### src/rtl/cpu_ctrl_pkg.sv
// Shared definitions for the multicycle CPU controller: state encoding,
// opcode constants, ALU op codes, accumulator-select codes and the strobe bundle.
package cpu_ctrl_pkg;

    typedef enum logic [3:0] {
        S_FETCH   = 4'd0,
        S_DECODE  = 4'd1,
        S_FETCH2  = 4'd2,
        S_LD_MEM  = 4'd3,
        S_LD_EX   = 4'd4,
        S_LD_WB   = 4'd5,
        S_ST_RD   = 4'd6,
        S_ST_EX   = 4'd7,
        S_ST_MEM  = 4'd8,
        S_ALU_RDA = 4'd9,
        S_ALU_RDB = 4'd10,
        S_ALU_EX  = 4'd11,
        S_ALU_WB  = 4'd12,
        S_JMP     = 4'd13,
        S_HALT    = 4'd14
    } stateT;

    localparam logic [2:0] OP_LOAD  = 3'b000;
    localparam logic [2:0] OP_STORE = 3'b001;
    localparam logic [2:0] OP_JUMP  = 3'b010;
    localparam logic [2:0] OP_BRZ   = 3'b011;
    localparam logic [2:0] OP_ADD   = 3'b100;
    localparam logic [2:0] OP_SUB   = 3'b101;
    localparam logic [2:0] OP_AND   = 3'b110;
    localparam logic [2:0] OP_SYS   = 3'b111;

    localparam logic [1:0] ALU_ADD = 2'b00;
    localparam logic [1:0] ALU_SUB = 2'b01;
    localparam logic [1:0] ALU_AND = 2'b10;
    localparam logic [1:0] ALU_NOT = 2'b11;

    localparam logic [1:0] ACC_SEL_DI = 2'b00;
    localparam logic [1:0] ACC_SEL_J  = 2'b01;
    localparam logic [1:0] ACC_SEL_I  = 2'b10;

    typedef struct packed {
        logic       pcInc;
        logic       pcLoadEn;
        logic       diLoadEn;
        logic       trWriteEn;
        logic       irWriteEn;
        logic       memoryReadEn;
        logic       memoryWriteEn;
        logic       accumulatorWriteEn;
        logic       aRegWriteEn;
        logic       bRegWriteEn;
        logic       aluResWriteEn;
        logic       ldCzn;
        logic       pcOrTr;
        logic       regOrMem;
        logic       regBOr0;
        logic       regAOr0;
        logic [1:0] selAccumulatorAddress;
        logic [1:0] aluOpControl;
        logic       halted;
    } ctrlT;

    function automatic logic [2:0] opcodeOf(input logic [7:0] ir);
        return ir[7:5];
    endfunction

endpackage

### src/rtl/ctrl_output_decode.sv
// Pure Moore decode of the controller state into datapath strobes and selects.
// Only ALU_EX looks at the opcode, which is stable because IR loads in FETCH alone.
module ctrl_output_decode
    import cpu_ctrl_pkg::*;
(
    input  stateT      state,
    input  logic [2:0] opcode,
    output ctrlT       ctrl
);

    always_comb begin
        ctrl = '0;
        case (state)
            S_FETCH: begin
                ctrl.pcOrTr       = 1'b1;
                ctrl.memoryReadEn = 1'b1;
                ctrl.irWriteEn    = 1'b1;
                ctrl.pcInc        = 1'b1;
            end
            S_FETCH2: begin
                ctrl.pcOrTr       = 1'b1;
                ctrl.memoryReadEn = 1'b1;
                ctrl.trWriteEn    = 1'b1;
                ctrl.diLoadEn     = 1'b1;
                ctrl.pcInc        = 1'b1;
            end
            S_LD_MEM: begin
                ctrl.memoryReadEn = 1'b1;
                ctrl.bRegWriteEn  = 1'b1;
            end
            S_LD_EX: begin
                ctrl.regAOr0       = 1'b1;
                ctrl.aluOpControl  = ALU_ADD;
                ctrl.aluResWriteEn = 1'b1;
            end
            S_LD_WB: begin
                ctrl.selAccumulatorAddress = ACC_SEL_DI;
                ctrl.accumulatorWriteEn    = 1'b1;
            end
            S_ST_RD: begin
                ctrl.selAccumulatorAddress = ACC_SEL_DI;
                ctrl.aRegWriteEn           = 1'b1;
            end
            S_ST_EX: begin
                ctrl.regBOr0       = 1'b1;
                ctrl.aluOpControl  = ALU_ADD;
                ctrl.aluResWriteEn = 1'b1;
            end
            S_ST_MEM: begin
                ctrl.memoryWriteEn = 1'b1;
            end
            S_ALU_RDA: begin
                ctrl.selAccumulatorAddress = ACC_SEL_I;
                ctrl.aRegWriteEn           = 1'b1;
            end
            S_ALU_RDB: begin
                ctrl.selAccumulatorAddress = ACC_SEL_J;
                ctrl.regOrMem              = 1'b1;
                ctrl.bRegWriteEn           = 1'b1;
            end
            S_ALU_EX: begin
                // NOT zeroes the A operand so the ALU passes ~B
                if (opcode == OP_SYS) begin
                    ctrl.aluOpControl = ALU_NOT;
                    ctrl.regAOr0      = 1'b1;
                end else begin
                    ctrl.aluOpControl = opcode[1:0];
                end
                ctrl.aluResWriteEn = 1'b1;
                ctrl.ldCzn         = 1'b1;
            end
            S_ALU_WB: begin
                ctrl.selAccumulatorAddress = ACC_SEL_I;
                ctrl.accumulatorWriteEn    = 1'b1;
            end
            S_JMP: begin
                ctrl.pcLoadEn = 1'b1;
            end
            S_HALT: begin
                ctrl.halted = 1'b1;
            end
            default: ctrl = '0;
        endcase
    end

endmodule

### src/rtl/multicycle_control_unit.sv
// Moore controller for the 8-bit multicycle CPU: state register, next-state
// logic, and reset gating of the decoded datapath controls.
module multicycle_control_unit
    import cpu_ctrl_pkg::*;
#(
    parameter bit ENABLE_HALT = 1'b1
) (
    input  logic       clk,
    input  logic       rst,
    input  logic [7:0] ir_to_cu,
    input  logic [4:0] di_to_cu,
    input  logic [2:0] czn_to_cu,
    output logic       pc_inc,
    output logic       pc_load_en,
    output logic       di_load_en,
    output logic       tr_write_en,
    output logic       ir_write_en,
    output logic       memory_read_en,
    output logic       memory_write_en,
    output logic       accumulator_write_en,
    output logic       a_reg_write_en,
    output logic       b_reg_write_en,
    output logic       alu_res_write_en,
    output logic       ld_czn,
    output logic       pc_or_tr,
    output logic       reg_or_mem,
    output logic       reg_b_or_0,
    output logic       reg_a_or_0,
    output logic [1:0] sel_accumulator_address,
    output logic [1:0] alu_op_control,
    output logic       halted,
    output logic [3:0] state_dbg
);

    stateT      state;
    stateT      nextState;
    logic [2:0] opcode;
    ctrlT       decoded;
    ctrlT       ctrl;
    logic       unusedInputs;

    // The register index and most IR/flag bits are consumed by the datapath, not here
    assign unusedInputs = ^{di_to_cu, ir_to_cu[3:0], czn_to_cu[2], czn_to_cu[0]};
    assign opcode       = opcodeOf(ir_to_cu);

    always_ff @(posedge clk) begin
        if (!rst) begin
            state <= S_FETCH;
        end else begin
            state <= nextState;
        end
    end

    always_comb begin
        nextState = S_FETCH;
        case (state)
            S_FETCH:  nextState = S_DECODE;
            S_DECODE: begin
                if (opcode[2]) begin
                    if (opcode == OP_SYS && ir_to_cu[4]) begin
                        nextState = ENABLE_HALT ? S_HALT : S_FETCH;
                    end else begin
                        nextState = S_ALU_RDA;
                    end
                end else begin
                    nextState = S_FETCH2;
                end
            end
            S_FETCH2: begin
                // BRZ resolves here on the Z flag left by the last ALU instruction
                case (opcode)
                    OP_LOAD:  nextState = S_LD_MEM;
                    OP_STORE: nextState = S_ST_RD;
                    OP_JUMP:  nextState = S_JMP;
                    OP_BRZ:   nextState = czn_to_cu[1] ? S_JMP : S_FETCH;
                    default:  nextState = S_FETCH;
                endcase
            end
            S_LD_MEM:  nextState = S_LD_EX;
            S_LD_EX:   nextState = S_LD_WB;
            S_LD_WB:   nextState = S_FETCH;
            S_ST_RD:   nextState = S_ST_EX;
            S_ST_EX:   nextState = S_ST_MEM;
            S_ST_MEM:  nextState = S_FETCH;
            S_ALU_RDA: nextState = S_ALU_RDB;
            S_ALU_RDB: nextState = S_ALU_EX;
            S_ALU_EX:  nextState = S_ALU_WB;
            S_ALU_WB:  nextState = S_FETCH;
            S_JMP:     nextState = S_FETCH;
            S_HALT:    nextState = S_HALT;
            default:   nextState = S_FETCH;
        endcase
    end

    ctrl_output_decode uDecode (
        .state  (state),
        .opcode (opcode),
        .ctrl   (decoded)
    );

    // Holding reset silences the datapath even before the state register is known
    assign ctrl      = rst ? decoded : '0;
    assign state_dbg = rst ? state : 4'd0;

    assign pc_inc                  = ctrl.pcInc;
    assign pc_load_en              = ctrl.pcLoadEn;
    assign di_load_en              = ctrl.diLoadEn;
    assign tr_write_en             = ctrl.trWriteEn;
    assign ir_write_en             = ctrl.irWriteEn;
    assign memory_read_en          = ctrl.memoryReadEn;
    assign memory_write_en         = ctrl.memoryWriteEn;
    assign accumulator_write_en    = ctrl.accumulatorWriteEn;
    assign a_reg_write_en          = ctrl.aRegWriteEn;
    assign b_reg_write_en          = ctrl.bRegWriteEn;
    assign alu_res_write_en        = ctrl.aluResWriteEn;
    assign ld_czn                  = ctrl.ldCzn;
    assign pc_or_tr                = ctrl.pcOrTr;
    assign reg_or_mem              = ctrl.regOrMem;
    assign reg_b_or_0              = ctrl.regBOr0;
    assign reg_a_or_0              = ctrl.regAOr0;
    assign sel_accumulator_address = ctrl.selAccumulatorAddress;
    assign alu_op_control          = ctrl.aluOpControl;
    assign halted                  = ctrl.halted;

endmodule
### config.mk
export PLATFORM = asap7
export DESIGN_NAME = multicycle_control_unit
export DESIGN_NICKNAME = d
export VERILOG_FILES = /design/src/rtl/cpu_ctrl_pkg.sv /design/src/rtl/ctrl_output_decode.sv /design/src/rtl/multicycle_control_unit.sv
export SDC_FILE = /design/constraint.sdc
export NUM_CORES = 1
export LEC_CHECK = 0
export ABC_AREA = 0
export BUFFER_PORTS_ARGS = -buffer_cell BUFx2_ASAP7_75t_R
export CAP_MARGIN = 20
export CORE_UTILIZATION = 48
export CORNER = BC
export DETAILED_ROUTE_END_ITERATION = 7
export HOLD_SLACK_MARGIN = 15.0
export PLACE_DENSITY = 0.86
export SYNTH_ARGS = -nofsm -noshare
export SYNTH_HDL_FRONTEND = slang
export SYNTH_SLANG_ARGS = --single-unit
### constraint.sdc
# times in ps, capacitances in fF
create_clock -name clk -period 240 [get_ports clk]
set_input_delay 24 -clock clk [delete_from_list [all_inputs] [get_ports clk]]
set_output_delay 24 -clock clk [all_outputs]
set_load 1 [all_outputs]
-- Word-level counts from Yosys, hierarchy flattened
Cells that the tools add are included.
- register bits: 4
- input bits: 18
- output and inout bits: 25
- logic and storage cells: 55
- eq/ne operators: 18
- mux-type cells: 26
- reductions and logical operators: 10
- operator list (operator ; count):
    4-bit one-hot mux with 11 select lines ; 1
    4-bit equality test, second input constant ; 7
    21-bit two-way mux ; 1
    4-bit by 3-bit equality test with 1-bit output, second input constant ; 4
    4-bit one-hot mux with 4 select lines ; 1
    1-bit two-way mux ; 14
    4-bit two-way mux ; 3
    2-bit OR reduction ; 5
    4-bit by 2-bit equality test with 1-bit output, second input constant ; 2
    3-bit by 2-bit equality test with 1-bit output, second input constant ; 2
    2-bit two-way mux ; 3
    3-bit OR reduction ; 2
    4-bit by 1-bit equality test with 1-bit output, second input constant ; 1
    4-bit zero test ; 1
    2-bit one-hot mux with 2 select lines ; 1
    3-bit by 1-bit equality test with 1-bit output, second input constant ; 1
    3-bit equality test, second input constant ; 1
    3-bit zero test ; 1
    3-bit two-way mux ; 1
    1-bit one-hot mux with 2 select lines ; 1
    1-bit logical AND ; 1

-- Logic depth before layout (Yosys ltp)
Gate-level depths: netlist (run 1).
- depth after elaboration: 5
- gate-level depth with buffers: 5
- gate-level depth less buffers: 4

-- By module
From an unflattened synthesis (run 1), not the netlist that was laid out.
- cells, all modules: 113
- area, all modules: 11.664 um^2
- by module, submodules not included (module ; instances ; cells each ; area an instance (um^2) ; seq. area each (um^2)):
    multicycle_control_unit ; 1 ; 73 ; 7.727 ; 1.166
    ctrl_output_decode ; 1 ; 40 ; 3.937 ; 0.000

-- Worst setup path before layout (run 1)
Ideal clock, no wire load.
- kind: flip-flop to output port
- start: register state[0]
- end: output port reg_a_or_0
- arrival: 138.9 ps
- data required time: 216.0 ps
- path slack: 77.1 ps
- cell stages (with the launch flop): 6
- buffers on the path: 1
- path through: DFFHQNx1 -> INVx1 -> BUFx3 -> AND2x2 -> AND5x1 -> OA21x2
- word-level cells in the longest chain between the ends: 3
- elaborated cells on any way between the ends: 4
- classes of those cells: eq/ne: 2; mux: 2
- ends and longest elaborated chain (item ; RTL line ; source):
    from (decl) ; multicycle_control_unit.sv:35 ; stateT state;
    from (signal assigned) ; multicycle_control_unit.sv:50 ; state <= nextState;
    4-bit equality test / 4-bit by 3-bit equality test with 1-bit output (equally long branches) ; ctrl_output_decode.sv:13 ; case (state)
    1-bit one-hot mux with 2 select lines * ; ctrl_output_decode.sv:13 ;
    21-bit two-way mux * ; multicycle_control_unit.sv:102 ; assign ctrl = rst ? decoded : '0;
    to (decl) ; multicycle_control_unit.sv:28 ; output logic reg_a_or_0,
Every way passes the cells marked *; elsewhere a longest branch is shown, timed or not.

-- Worst setup path after layout (run 1)
- start: register state[2]
- end: output port sel_accumulator_address[1]
- word-level cells in the longest chain between the ends: 4
- elaborated cells on any way between the ends: 6
- classes of those cells: eq/ne: 3; mux: 2; reduce/logical: 1
- ends and longest elaborated chain (item ; RTL line ; source):
    4-bit equality test ; ctrl_output_decode.sv:13 ;
    2-bit OR reduction (no line) ; - ;
    2-bit one-hot mux with 2 select lines * ; ctrl_output_decode.sv:13 ;
    21-bit two-way mux * ; multicycle_control_unit.sv:102 ;
    to (decl) ; multicycle_control_unit.sv:29 ; output logic [1:0] sel_accumulator_address,
Marked as above.

==> summary.txt, run 1 <==
Finish
  • # diodes: 0
  • Flip-flop count of the largest register after layout: 4
  • Layout cell share with drive strength beyond 1: 0.643
  • Top reg by flops: state
  • Synth-to-layout area growth: 29.7%
  • Fin util: 0.688
  • Largest regs: state x4
  • # nets final: approximately 140

Logic synthesis
  • Synth Flop Type: DFFHQNx1
  • Post-synth top area share: 0.170
  • Mapped Cells: ~90
  • Cell accounting for the most synthesized area: AND2x2
  • Netlist Area Pre-Place: about 9.3 um2
  • Flops & latches, synth: 4
  • Fraction of registers with async set/reset: 0
  • Synth unique cells: 23
  • Synth cell count leaders: AND2x2 (18), AND3x1 (18), OA21x2 (8), INVx1 (7), BUFx2 (5)
  • Yosys warnings: 1
  • Mean Syn Cell Area: between 0.1 and 0.15 um2
  • Synth Net Count: 106
  • Sequential share of the synthesized area: 0.126
  • Largest cells by area after synthesis: AND2x2 (17%), AND3x1 (17%), DFFHQNx1 (13%)

Global routing
  • GRT Residual Overflow: 0
  • Gr usage total: 0.0675
  • Number of global-route vias before repair: roughly 850
  • Largest net degree at the start of global routing: 15
  • Global-route wire length before repair: approximately 370 um

Timing
  • Worst setup margin: 31.3 ps
  • Final hold violation count: 0
  • TNS Setup: 0 ps
  • Crit share post-route: 0.870
  • Final setup fails: 0
  • RSZ-0062 raised after global routing: false
  • Max-slew violation count: 0
  • Max Clock Freq: around 4800 MHz
  • Clk_skew: 0.974 ps
  • Minimum clock period: between 200 and 250 ps
  • Worst Max-Slew Pin Slew: ~74 ps
  • Max_slew headroom: 0.770

Die
  • I/O pins: 43
  • Row Count: 15
  • Die width: about 6.4 um
  • Area of the die: ~41 um2
  • Die Ht: 6.40 um
  • CORE AREA: approximately 17 um2
  • Starting density of the core: 0.531

Clock tree
  • Clock Tree Buf Depth: 2
  • Setup repair bufs after CTS: 0
  • Cts bufs inserted: 3
  • Cts hold-fix bufs: 0
  • Worst skew pair latency: between 20 and 30 ps
  • CTS tree: done
  • Clock-pin slew on the worst setup and hold paths: 7 ps
  • Master cell of the clock root buffer: BUFx2
  • Clock Sink Count: 4
  • Resized Gates After CTS: 0
  • H-tree levels: 1

Worst setup path
  • Worst Setup SP: state[2]
  • Reg-to-Reg Start: state[2]
  • Worst R2R Setup Slack: between 60 and 70 ps
  • Crit path to: sel_accumulator_address[1]
  • Worst setup SP type: flip-flop
  • Crit path capture type: output pin
  • Highest net fanout along the worst path: 12
  • Worst reg2reg path depth: 4
  • Crit Path Category: reg -> out
  • FF-to-FF End: state[0]
  • CP arrival: around 180 ps
  • Crit path required time: roughly 220 ps

Power and ir drop
  • Psw: just under 100 uW
  • Maximum vdd drop: ~6.3 mV
  • Part of the power in registers: 0.202
  • Sw Share: 0.420
  • Pwr/cell area: 19100 nW/um2
  • Power, Total: approximately 230 uW
  • Static Leak: around 0.0085 uW
  • Comb pwr share: 0.685
  • Clock share of power: 0.114
  • Pint: approximately 130 uW

Run status
  • Status: completed

Route
  • First-pass iteration count of the detailed router: 2
  • Via-to-Cell Ratio: 6.23
  • WL final: about 220 um
  • DRC violations left: 0
  • Vias: 903
  • Drt wl/cell: ~1.5 um
  • DR iter-0 viols: 25
  • Post-route ant nets: 0

Placed design
  • HPWL reported at the end of detailed placement: around 170 um
  • Number of port buffers: 31
  • GPL Wtd Cong: 0.490
  • Post-place setup slack: a little over 60 ps

Flow run
  • Max cap viols: 0

Hold path
  • Hold crit path type: in -> reg
final cells by class:
class / count / area [um2]
repair buffers: 33 / 2.43
inverters: 8 / 0.365
clock buffers: 3 / 0.219
fillers: 115 / 5.45
multi-input cells: 67 / 6.98
well taps: 30 / 0.875
flip-flops and latches: 4 / 1.17
power groups by stage:
| stage | Clock (uW) | Combinational, uW | Sequential (uW) |
|---|---|---|---|
| finish | 26.2 | 158 | 46.5 |
| floorplan | 0 | 137 | 43.6 |
| global placement | 0 | 155 | 46.7 |
| global route | 27.0 | 164 | 46.8 |
| CTS | 26.0 | 157 | 46.2 |
| detailed placement | 0 | 157 | 46.8 |
layout by cell type (no fill, tap or decap):
| master | netlist | layout |
|---|---|---|
| AO22x1 | 1 | 1 |
| OR3x1 | 2 | 2 |
| AO221x1 | 1 | 1 |
| BUFx3 | 3 | 2 |
| AND5x1 | 2 | 2 |
| AO21x1 | 2 | 2 |
| OA21x2 | 8 | 8 |
| AO32x1 | 2 | 2 |
| OR2x2 | 1 | 1 |
| AND5x2 | 1 | 1 |
| NOR2x1 | 1 | 1 |
| AND3x1 | 18 | 18 |
| NAND2x1 | 1 | 1 |
| OA31x2 | 2 | 2 |
| INVx1 | 7 | 7 |
| AND2x2 | 18 | 18 |
| INVx2 | 1 | 1 |
| XOR2x2 | 2 | 2 |
| BUFx2 | 5 | 34 |
| AND2x4 | 1 | 1 |
| DFFHQNx1 | 4 | 4 |
| OA211x2 | 4 | 4 |
cells by family (layout without fill, tap and decap cells):
logic type	count (synthesis)	count (layout)	synth area share
XOR/XNOR	2	2	0.0345
buffers and inverters	17	44	0.122
AND/OR/NAND/NOR	45	45	0.458
flip-flops	4	4	0.126
AO/OA/AOI/OAI	20	20	0.259
layer usage:
metal	GRT usage	share of wire	routed length (um)
M4	0.0296	0.14	31
M3	0.136	0.46	104
M5	0.0177	0.018	4
M2	0.144	0.37	83
M6	0	0	0
M7	0	0	0
how the worst min path moves through the flow:
stage / from / to / cells past startpoint
after floorplan: ir_to_cu[5] / state[2] / 2
after global placement: ir_to_cu[5] / state[2] / 3
after detailed placement: ir_to_cu[5] / state[2] / 3
after CTS: ir_to_cu[5] / state[2] / 3
after global routing: ir_to_cu[5] / state[2] / 3
final: ir_to_cu[5] / state[2] / 3
critical path, stage by stage, from the launching register on:
cell      delay, ps
DFFHQNx1         66
INVx1            32
AND2x2           24
OA211x2          21
BUFx2            14
stage by stage:
stage	std cells	hold WS (ps)	cell area, um2
floorplan	88	39.8	9.29
global placement	142	57.8	11.8
detailed placement	142	58.1	11.8
CTS	145	31.4	12.0
global route	145	31.5	12.0
finish	145	31.4	12.0
Power figures use the tool's default switching activity.
==> run 2, diff against run 1 <==
CORE_UTILIZATION = 45   (was 48)
PLACE_DENSITY = 0.81   (was 0.86)
clock period = 230 ps   (was 240 ps; I/O delays follow)
==> summary.txt, run 2 (synthesis results as in run 1) <==
Hold path
  • Hold crit path type: in -> reg
  • Endpoint, Worst Hold: state[2]
  • Hold_sp: ir_to_cu[5]
  • Cells on Worst Hold Path: 3

Global routing
  • Gr usage total: 0.0630
  • Number of global-route vias before repair: roughly 830
  • GR M2 Demand/Resource: 0.143
  • GRT Residual Overflow: 0
  • GRT busiest layer: M2
  • M4 Resource Use GR: 0.0230
  • Largest net degree at the start of global routing: 15
  • M3 usage: 0.126
  • Global-route wire length before repair: 355 um

Route
  • WL final: 217 um
  • First-pass iteration count of the detailed router: 2
  • Drt wl/cell: 1.48 um
  • DR iter-0 viols: 24
  • DRC violations left: 0
  • Post-route ant nets: 0
  • Vias: roughly 900
  • Via-to-Cell Ratio: ~6.2

Timing
  • Max Clock Freq: about 4800 MHz
  • Minimum clock period: 207 ps
  • Crit share post-route: 0.899
  • Final hold violation count: 0
  • Worst Max-Slew Pin Slew: a little over 70 ps
  • Final setup fails: 0
  • RSZ-0062 raised after global routing: false
  • Max-slew violation count: 0
  • Max_slew headroom: 0.773
  • TNS Setup: 0 ps
  • Hold_ws: about 31 ps
  • Clk_skew: around 0.67 ps

Placed design
  • GPL Wtd Cong: just under 0.5
  • Number of port buffers: 31
  • HPWL reported at the end of detailed placement: ~170 um

Worst setup path
  • Crit path required time: a little over 200 ps
  • Highest net fanout along the worst path: 10
  • Slowest stage delay, CP: 53 ps
  • Crit Path Category: reg -> out
  • Critical path cell sequence: INVx2, AND2x2, AND5x1, OA21x2, BUFx2
  • Largest delay share family, worst path: flip-flops
  • Reg-to-Reg Start: state[2]
  • CP arrival: around 180 ps
  • CP bufs+invs: 2
  • Worst setup SP type: flip-flop
  • Worst reg2reg path depth: 4
  • Crit path capture type: output pin
  • Worst R2R Setup Slack: ~62 ps
  • CP Depth: 5
  • FF-to-FF End: state[2]
  • Worst path slowest cell: DFFHQNx1

Die
  • I/O pins: 43
  • Die Ht: roughly 6.5 um
  • CORE AREA: between 15 and 20 um2
  • Area of the die: around 43 um2
  • Starting density of the core: 0.480
  • Die width: 6.54 um
  • Row Count: 16

Power and ir drop
  • Static Leak: 0.00851 uW
  • Psw: 99.2 uW
  • Sw Share: 0.416
  • Comb pwr share: 0.687
  • Power, Total: between 200 and 250 uW
  • Pwr/cell area: slightly below 20000 nW/um2
  • Pint: around 140 uW
  • Maximum vdd drop: 6.06 mV
  • Clock share of power: 0.110
  • Part of the power in registers: 0.203

Clock tree
  • Cts bufs inserted: 3
  • Clock Sink Count: 4
  • Master cell of the clock root buffer: BUFx2
  • H-tree levels: 1
  • Cts hold-fix bufs: 0
  • Clock Tree Buf Depth: 2
  • Resized Gates After CTS: 0
  • Setup repair bufs after CTS: 0
  • Clock-pin slew on the worst setup and hold paths: around 6.7 ps
  • CTS tree: done
  • Worst skew pair latency: 24 ps

Finish
  • Synth-to-layout area growth: 30.3%
  • Multi-input logic area: about 7.0 um2
  • Most frequent cells in the layout: BUFx2 (34), AND2x2 (18), AND3x1 (18)
  • Register area: roughly 1.2 um2
  • Flip-flop count of the largest register after layout: 4
  • Largest regs: state x4
  • Layout fillers: between 100 and 150
  • Top reg by flops: state
  • Most common cell after layout, fill and taps aside: BUFx2
  • # diodes: 0
  • Fin util: 0.625
  • Layout cell share with drive strength beyond 1: 0.643
  • # nets final: between 100 and 150

Flow run
  • Max cap viols: 0

Run status
  • Status: completed
run 2: routing by layer:
layer  up-vias  wire length (um)
M7           -                 0
M6           0                 0
M5           0                 5
M4          10                29
M3          74                97
M2         467                85
M1         363                 -
run 2: stage by stage:
step	instance area (um2)	worst slack, ps	cells
4_1_cts	12.1	24.7	147
2_1_floorplan	9.29	68.1	88
3_5_place_dp	11.9	51.3	144
5_1_grt	12.1	17.7	147
3_3_place_gp	11.9	51.0	144
6_report	12.1	23.2	147
run 2: worst max path at each step:
stage	startpoint	to	slack, ps
finish	state[1]	reg_a_or_0	23
global route	state[1]	reg_a_or_0	18
CTS	state[1]	reg_a_or_0	25
detailed placement	state[1]	reg_a_or_0	51
global placement	state[1]	reg_a_or_0	51
floorplan	state[0]	reg_a_or_0	68
run 2: area by class of cell:
| type | instances | area share |
|---|---|---|
| flip-flops and latches | 4 | 0.0964 |
| well taps | 32 | 0.0771 |
| clock buffers | 3 | 0.0181 |
| inverters | 8 | 0.0301 |
| repair buffers | 33 | 0.201 |
| multi-input cells | 67 | 0.577 |
run 2: worst register-to-register path, stage delays in order (launching register included):
cell,delay (ps)
DFFHQNx1,65
AND2x4,25
AND5x2,32
OA21x2,18
OA31x2,19
run 2: power by group through the flow:
stage / Sequential (uW) / Combinational [uW] / Clock [uW]
finish: 48.4 / 164 / 26.3
global route: 49.0 / 170 / 28.2
CTS: 48.4 / 164 / 26.5
detailed placement: 48.9 / 164 / 0
global placement: 48.9 / 162 / 0
floorplan: 45.5 / 143 / 0
==> run 3, diff against run 2 <==
PLACE_DENSITY = 0.89   (was 0.81)
RECOVER_POWER = 100   (was unset)
==> summary.txt, run 3 (synthesis results as in run 1) <==
Hold path
  • Hold crit path type: in -> reg
  • Cells on Worst Hold Path: 3

Timing
  • Max Clock Freq: 4540 MHz
  • Worst Max-Slew Pin Slew: 66.8 ps
  • Minimum clock period: between 200 and 250 ps
  • Final setup fails: 0
  • Crit share post-route: 0.958
  • RSZ-0062 raised after global routing: false
  • TNS Setup: 0 ps
  • Clk_skew: 1.09 ps
  • Final hold violation count: 0
  • Max_slew headroom: 0.791
  • Max-slew violation count: 0

Die
  • Die Ht: between 6 and 7 um
  • Area of the die: ~43 um2
  • Row Count: 16
  • Starting density of the core: 0.480
  • I/O pins: 43
  • Die width: 6.54 um
  • CORE AREA: 19.4 um2

Worst setup path
  • Crit path capture type: output pin
  • Worst reg2reg path depth: 4
  • CP arrival: ~200 ps
  • Highest net fanout along the worst path: 10
  • Worst setup SP type: flip-flop
  • Crit Path Category: reg -> out
  • Crit path required time: around 210 ps

Route
  • First-pass iteration count of the detailed router: 2
  • Post-route ant nets: 0
  • DRC violations left: 0
  • Via-to-Cell Ratio: between 6 and 7
  • DR iter-0 viols: 20
  • Drt wl/cell: between 1.5 and 2 um
  • WL final: between 200 and 250 um
  • Vias: between 900 and 1000
  • M4 wire len: 27 um
  • Wire length on M2: around 85 um
  • Routed wl M3: 99 um
  • Max layer used: M5

Flow run
  • Max cap viols: 0

Clock tree
  • Worst skew pair latency: roughly 26 ps
  • H-tree levels: 1
  • Clock Tree Buf Depth: 2
  • Resized Gates After CTS: 0
  • Clock-pin slew on the worst setup and hold paths: 8 ps
  • Setup repair bufs after CTS: 0
  • Clock Sink Count: 4
  • CTS tree: done
  • Cts hold-fix bufs: 0
  • Cts bufs inserted: 3
  • Master cell of the clock root buffer: BUFx2

Global routing
  • Global-route wire length before repair: roughly 370 um
  • Gr usage total: 0.0656
  • Number of global-route vias before repair: just under 900
  • Largest net degree at the start of global routing: 15
  • GRT Residual Overflow: 0

Power and ir drop
  • Power, Total: around 230 uW
  • Maximum vdd drop: roughly 5.3 mV
  • Static Leak: between 0.008 and 0.009 uW
  • Pwr/cell area: approximately 20000 nW/um2

Finish
  • # diodes: 0
  • # nets final: approximately 130
  • Most frequent cells in the layout: BUFx2 (34), AND2x2 (19), AND3x1 (18)
  • Largest regs: state x4
  • Flip-flop count of the largest register after layout: 4
  • Layout cell share with drive strength beyond 1: 0.623
  • Top reg by flops: state
  • Most common cell after layout, fill and taps aside: BUFx2
  • Synth-to-layout area growth: 26.7%
  • Layout fillers: ~140

Placed design
  • HPWL reported at the end of detailed placement: between 150 and 200 um
  • Number of port buffers: 31
  • GPL Wtd Cong: approximately 0.5

Run status
  • Status: completed
run 3: cell type report:
type / instances / area [um2] / share of cell area
well taps: 32 / 0.933 / 0.0793
inverters: 8 / 0.350 / 0.0297
clock buffers: 3 / 0.219 / 0.0186
repair buffers: 32 / 2.35 / 0.200
flip-flops and latches: 4 / 1.17 / 0.0991
multi-input cells: 67 / 6.75 / 0.574
run 3: path summary, 6_finish.rpt:
path | from | endpoint | slack [ps]
worst max-delay path | state[1] | reg_a_or_0 | 10
worst min register to register | state[0] | state[1] | 79
worst max register to register | state[1] | state[2] | 53
worst min-delay path | ir_to_cu[5] | state[2] | 30
run 3: per-stage QoR:
stage / util / area (um2) / hold WS, ps / setup WS [ps] / cells
finish: 0.608 / 11.8 / 30.3 / 9.62 / 146
CTS: 0.620 / 12.0 / 30.3 / 14.0 / 146
global route: 0.608 / 11.8 / 30.0 / 5.02 / 146
floorplan: - / 9.29 / 38.8 / 68.1 / 88
global placement: 0.609 / 11.8 / 56.7 / 43.9 / 143
detailed placement: 0.609 / 11.8 / 57.1 / 41.6 / 143
run 3: power by group:
group,switching (uW),internal [uW]
Clock,11.0,17.2
Sequential,12.3,38.9
Combinational,75.0,79.9
Total,98.3,136
run 3: per-layer routing:
metal	vias up	global-route usage
M5	0	0.0256
M4	14	0.0240
M7	-	0
M1	361	-
M2	456	0.136
M3	76	0.133
M6	0	0
run 3: worst max-delay path, cell delays in order, from the launching register on:
cell and delay, ps:
DFFHQNx1 52, INVx1 35, AND2x2 23, AND5x1 30
OA21x2 16, BUFx2 13
